===== src/rtl/fu_mul_pipe_if.sv =====
// Handshake bundle for the pipelined multiply unit: issue side, result side, flush and busy.
// The master drives operations and consumes results; the slave is the multiply unit.
interface fu_mul_pipe_if #(
    parameter int WIDTH = 32,
    parameter int TAG_W = 5
);
    logic             in_valid;
    logic             in_ready;
    logic [WIDTH-1:0] in_a;
    logic [WIDTH-1:0] in_b;
    logic [1:0]       in_op;
    logic [TAG_W-1:0] in_tag;
    logic             flush;
    logic             out_valid;
    logic             out_ready;
    logic [WIDTH-1:0] out_res;
    logic [TAG_W-1:0] out_tag;
    logic             busy;

    modport master (
        output in_valid, in_a, in_b, in_op, in_tag, flush, out_ready,
        input  in_ready, out_valid, out_res, out_tag, busy
    );

    modport slave (
        input  in_valid, in_a, in_b, in_op, in_tag, flush, out_ready,
        output in_ready, out_valid, out_res, out_tag, busy
    );
endinterface


===== src/rtl/fu_mul_pipe.sv =====
// Fully pipelined RISC-V style integer multiplier (MUL/MULH/MULHSU/MULHU) with tag,
// global stall on output backpressure, synchronous flush and busy flag.
module fu_mul_pipe #(
    parameter int WIDTH   = 32,
    parameter int LATENCY = 7,
    parameter int TAG_W   = 5
) (
    input  logic          clk,
    input  logic          rst_n,
    fu_mul_pipe_if.slave  bus
);
    localparam int PW = 2 * WIDTH + 2;

    logic                  stall;
    logic                  advance;
    logic [LATENCY:1]      stage_valid;
    logic [TAG_W-1:0]      stage_tag [1:LATENCY];
    logic [WIDTH-1:0]      stage_res [2:LATENCY];

    // The whole pipe freezes when the output holds a result nobody takes.
    assign stall   = stage_valid[LATENCY] & ~bus.out_ready;
    assign advance = ~stall;

    logic                  a_signed;
    logic                  b_signed;
    logic signed [WIDTH:0] a_ext;
    logic signed [WIDTH:0] b_ext;

    always_comb begin
        a_signed = (bus.in_op == 2'b01) || (bus.in_op == 2'b10);
        b_signed = (bus.in_op == 2'b01);
        a_ext    = {a_signed & bus.in_a[WIDTH-1], bus.in_a};
        b_ext    = {b_signed & bus.in_b[WIDTH-1], bus.in_b};
    end

    logic                  valid1_reg;
    logic [TAG_W-1:0]      tag1_reg;
    logic [1:0]            op1_reg;
    logic signed [WIDTH:0] a1_reg;
    logic signed [WIDTH:0] b1_reg;

    always_ff @(posedge clk or negedge rst_n) begin
        if (!rst_n) begin
            valid1_reg <= 1'b0;
            tag1_reg   <= '0;
            op1_reg    <= '0;
            a1_reg     <= '0;
            b1_reg     <= '0;
        end else begin
            if (bus.flush) begin
                valid1_reg <= 1'b0;
            end else if (advance) begin
                valid1_reg <= bus.in_valid;
            end
            if (advance) begin
                tag1_reg <= bus.in_tag;
                op1_reg  <= bus.in_op;
                a1_reg   <= a_ext;
                b1_reg   <= b_ext;
            end
        end
    end

    assign stage_valid[1] = valid1_reg;
    assign stage_tag[1]   = tag1_reg;

    // Both operands are widened to the full product width so the multiply is exact.
    logic signed [PW-1:0]  a_wide;
    logic signed [PW-1:0]  b_wide;
    logic signed [PW-1:0]  prod;
    logic [WIDTH-1:0]      sel_res;
    logic                  unused_prod_hi;

    assign a_wide         = {{(WIDTH+1){a1_reg[WIDTH]}}, a1_reg};
    assign b_wide         = {{(WIDTH+1){b1_reg[WIDTH]}}, b1_reg};
    assign prod           = a_wide * b_wide;
    assign sel_res        = (op1_reg == 2'b00) ? prod[WIDTH-1:0] : prod[2*WIDTH-1:WIDTH];
    assign unused_prod_hi = ^prod[PW-1:2*WIDTH];

    // Stage 2 captures the selected product half; later stages only delay it.
    for (genvar gi = 2; gi <= LATENCY; gi++) begin : g_stage
        logic             valid_reg;
        logic [TAG_W-1:0] tag_reg;
        logic [WIDTH-1:0] res_reg;
        logic [WIDTH-1:0] res_in;

        if (gi == 2) begin : g_mul
            assign res_in = sel_res;
        end else begin : g_dly
            assign res_in = stage_res[gi-1];
        end

        always_ff @(posedge clk or negedge rst_n) begin
            if (!rst_n) begin
                valid_reg <= 1'b0;
                tag_reg   <= '0;
                res_reg   <= '0;
            end else begin
                if (bus.flush) begin
                    valid_reg <= 1'b0;
                end else if (advance) begin
                    valid_reg <= stage_valid[gi-1];
                end
                if (advance) begin
                    tag_reg <= stage_tag[gi-1];
                    res_reg <= res_in;
                end
            end
        end

        assign stage_valid[gi] = valid_reg;
        assign stage_tag[gi]   = tag_reg;
        assign stage_res[gi]   = res_reg;
    end

    assign bus.in_ready  = advance;
    assign bus.out_valid = stage_valid[LATENCY];
    assign bus.out_res   = stage_res[LATENCY];
    assign bus.out_tag   = stage_tag[LATENCY];
    assign bus.busy      = |stage_valid;
endmodule

===== src/flat_wrapper.sv =====
// flat-port wrapper written by rule: the top's interface ports become plain ports
module fu_mul_pipe_flat 
#(
    parameter int WIDTH   = 32,
    parameter int LATENCY = 7,
    parameter int TAG_W   = 5
)
  (clk, rst_n, bus_in_valid, bus_in_a, bus_in_b, bus_in_op, bus_in_tag, bus_flush, bus_out_ready, bus_in_ready, bus_out_valid, bus_out_res, bus_out_tag, bus_busy);
  fu_mul_pipe_if #(.WIDTH(WIDTH), .TAG_W(TAG_W)) bus_i ();
  input  logic clk;
  input  logic rst_n;
  input wire logic [$bits(bus_i.in_valid)-1:0] bus_in_valid;
  input wire logic [$bits(bus_i.in_a)-1:0] bus_in_a;
  input wire logic [$bits(bus_i.in_b)-1:0] bus_in_b;
  input wire logic [$bits(bus_i.in_op)-1:0] bus_in_op;
  input wire logic [$bits(bus_i.in_tag)-1:0] bus_in_tag;
  input wire logic [$bits(bus_i.flush)-1:0] bus_flush;
  input wire logic [$bits(bus_i.out_ready)-1:0] bus_out_ready;
  output wire logic [$bits(bus_i.in_ready)-1:0] bus_in_ready;
  output wire logic [$bits(bus_i.out_valid)-1:0] bus_out_valid;
  output wire logic [$bits(bus_i.out_res)-1:0] bus_out_res;
  output wire logic [$bits(bus_i.out_tag)-1:0] bus_out_tag;
  output wire logic [$bits(bus_i.busy)-1:0] bus_busy;
  assign bus_i.in_valid = bus_in_valid;
  assign bus_i.in_a = bus_in_a;
  assign bus_i.in_b = bus_in_b;
  assign bus_i.in_op = bus_in_op;
  assign bus_i.in_tag = bus_in_tag;
  assign bus_i.flush = bus_flush;
  assign bus_i.out_ready = bus_out_ready;
  assign bus_in_ready = bus_i.in_ready;
  assign bus_out_valid = bus_i.out_valid;
  assign bus_out_res = bus_i.out_res;
  assign bus_out_tag = bus_i.out_tag;
  assign bus_busy = bus_i.busy;
  fu_mul_pipe #(.WIDTH(WIDTH), .LATENCY(LATENCY), .TAG_W(TAG_W)) u_core (.clk(clk), .rst_n(rst_n), .bus(bus_i));
endmodule

===== config.mk =====
export PLATFORM = asap7
export DESIGN_NAME = fu_mul_pipe_flat
export DESIGN_NICKNAME = d
export VERILOG_FILES = /design/src/rtl/fu_mul_pipe_if.sv /design/src/rtl/fu_mul_pipe.sv /design/src/flat_wrapper.sv
export SDC_FILE = /design/constraint.sdc
export NUM_CORES = 2
export LEC_CHECK = 0
export BUFFER_PORTS_ARGS = -buffer_cell BUFx4_ASAP7_75t_R
export CAP_MARGIN = 0
export CORE_ASPECT_RATIO = 1.1
export CORE_MARGIN = 1
export CORE_UTILIZATION = 45
export CORNER = TC
export DETAILED_ROUTE_END_ITERATION = 8
export HOLD_SLACK_MARGIN = 6.0
export PLACE_DENSITY = 0.7
export SLEW_MARGIN = 20
export SYNTH_ARGS = -nofsm -noshare
export SYNTH_HDL_FRONTEND = slang
export SYNTH_SLANG_ARGS = --single-unit

===== constraint.sdc =====
# times in ps, capacitances in fF
create_clock -name clk -period 1495 [get_ports clk]
set_clock_uncertainty 10 [all_clocks]
set_input_delay 224.25 -clock clk [delete_from_list [all_inputs] [get_ports clk]]
set_output_delay 224.25 -clock clk [all_outputs]
set_load 5 [all_outputs]

==> results.md <==
* Status: finished, final reports clean
* Largest net degree at the start of global routing at 217
* Syn Area/Cell at ~0.11 sq um
* Filler cells at around 8000
* Via/cell ratio at 6.72
* MaxCap Viol Count at 0
* CTS tree: done
* CTS buffer count at 19
* Clk Latency, worst-skew pair at 98 ps
* Syn. warnings at 1
* Grt ovf at 0
* Clock transition at path regs at around 19 ps
* Crit path kind: reg -> reg
* Nets@finish at 7803
* Min Tclk post-route at 1301 ps
* WL M4 at approximately 2 mm
* WL M2 at 4.99 mm
* DRC at 0
* Longest Clk Path Bufs at 3
* Ports at 116
* Final Hold Viols at 0
* Gate Count Post-Synth at 6469
* DIE AREA at 1790 sq um
* Largest area contributor in the netlist: FAx1
* CTS resizes at 0
* WP data arrival at 1361 ps
* Vias in the first global route at roughly 47000
* Die Width at ~40 um
* WL M3 at 7.97 mm
* DR pass1 iterations at 4
* Crit. End Element: flip-flop
* Detailed router's first-iteration violation count at 1230
* Most used cell, CP: FAx1
* Setup TNS at 0 ps
* Crit path required time at 1555 ps
* Initial cell density of the core at between 40% and 50%
* Port bufs at approximately 120
* Synth top area cells: FAx1 (30%), DFFASRHQNx1 (16%), NOR2x1 (14%)
* Core box area at 1610 sq um
* RD Place Congestion at a little over 0.6
* Min-delay worst type: reg -> reg
* Final period util at 87.0%
* Root buf cell: BUFx8
* Top cell type's share of synthesized area at 30.2%
* Vias at 47400
* Final Slew Violations at 0
* First-pass GRT wire length at 24.6 mm
* Postcts setup bufs at 0
* Crit Path Max Fanout at 10
* # hold bufs at CTS at 0
* Detail Route Antenna Nets at 0
* RSZ-0062 raised after global routing: no
* CP max stage cell: FAx1
* Worst-Margin Slew at 240 ps
* Max FFs per register at 160
* Final setup fails at 0
* Average wire per standard cell at 2.14 um
* Max Clk Rate at 769 MHz
* Die Span Y at approximately 44 um
* Total Routed Length at 15.1 mm
* Worst path max stage delay at 139 ps
* H-tree depth at 1
* FP Rows at between 150 and 200
* GRT Total Usage at 10.5%
* Flops & latches, synth at 302
* Sequential-to-total area share from yosys stat at roughly 16%
* Crit start category: flip-flop
* Synth unique cells at 41
* P&R area growth vs syn at 4.10%
* Antenna cells at 0
* Slew headroom at 25.1%
* Mapped cell area at between 700 and 800 sq um
* Final HPWL DP at 12.6 mm
* Clk sinks at between 300 and 400
* Ratio of cells with drive above 1 in the final layout at 18.4%
[area by class of cell]
type / instances / area [sq um] / share of cell area (%)
inverters: 1960 / 85.8 / 11.3
clock buffers: 27 / 6.91 / 0.910
multi-input cells: 3854 / 504 / 66.3
clock inverters: 7 / 1.41 / 0.186
repair buffers: 208 / 22.7 / 2.99
tie cells: 302 / 13.2 / 1.74
well taps: 391 / 11.4 / 1.50
flip-flops and latches: 302 / 114 / 15.1
[routing by layer]
| metal | vias to the layer above | part of all wire [%] | global-route usage [%] |
|---|---|---|---|
| M1 | 15900 | - | - |
| M2 | 28200 | 33 | 25.6 |
| M3 | 3208 | 53 | 22.7 |
| M4 | 156 | 13 | 2.26 |
| M5 | 0 | 1.2 | 0.775 |
| M6 | 0 | 0 | 0 |
| M7 | - | 0 | 0 |
[cell usage after synthesis (all sizes together)]
cell type / n
AND2: 275
AND3: 46
AND4: 6
AND5: 1
AO21: 168
AO22: 4
AO221: 10
AO31: 1
AO32: 7
AOI21: 163
AOI211: 8
AOI22: 6
AOI221: 2
BUF: 352
DFFASRHQN: 302
FA: 1080
INV: 1960
MAJ: 86
NAND2: 108
NAND3: 7
NOR2: 1130
NOR3: 8
OA21: 108
OA211: 13
OA22: 5
OA31: 1
OAI21: 52
OAI22: 3
OR2: 167
OR3: 54
OR4: 1
OR5: 3
TIEHI: 1
XNOR2: 174
XOR2: 157
[final timing paths]
path | startpoint | end | slack (ps) | cells past startpoint
hold / removal | u_core.g_stage[4].res_reg[8] | u_core.g_stage[5].res_reg[8] | 39 | 1
min in group asynchronous | rst_n | u_core.bus.out_res[17] | 117 | 1
max in group asynchronous | rst_n | u_core.a1_reg[18] | 1021 | 4
hold reg to reg | u_core.g_stage[4].res_reg[8] | u_core.g_stage[5].res_reg[8] | 39 | 1
setup / recovery | u_core.b1_reg[7] | u_core.g_stage[2].res_reg[31] | 194 | 27
setup reg to reg | u_core.b1_reg[7] | u_core.g_stage[2].res_reg[31] | 194 | 27
[cell families after synthesis]
family | Yosys count | share of synthesized area, %
buffers and inverters | 2312 | 15.3
and+or+nand+nor | 1806 | 21.8
adders and majority gates | 1166 | 31.8
AOI/OAI and AO/OA | 551 | 8.15
xor gates and xnor gates | 331 | 7.29
DFF | 302 | 15.7
other | 1 | 0.00599
[metrics by stage]
step                instance area (sq um)  hold slack (ps)  utilization (%)  std cells  setup slack (ps)
global placement                      749             46.0             46.4       7011               164
CTS                                   758             34.8             46.9       7047               202
finish                                760             39.4             47.0       7051               194
detailed placement                    750             46.3             46.4       7013               207
global route                          760             40.7             47.0       7051               150
floorplan                             743             44.8                -       6770               217
[worst max-delay path, delay by kind of cell, from the launching register on]
kind                       cells  cell delay (ps)
DFF                            1              101
AOI/OAI and AO/OA              4               78
and+or+nand+nor                7              214
xor gates and xnor gates       4              195
adders and majority gates      5              409
buffers and inverters          7              258
[cell usage in the layout (no fill, tap or decap), drive strengths merged, types with 7 or more instances in the layout]
cell type  instances
AND2             275
AND3              46
AO21             168
AO221             10
AO32               7
AOI21            163
AOI211             8
BUF              235
DFFASRHQN        302
FA              1080
INV             1964
MAJ               86
NAND2            108
NAND3              7
NOR2            1130
NOR3               8
OA21             108
OA211             13
OAI21             52
OR2              167
OR3               54
TIEHI            302
XNOR2            174
XOR2             157
Power is not shown: default switching activity piles up to over one toggle a cycle in this logic, so the estimate is an artifact.
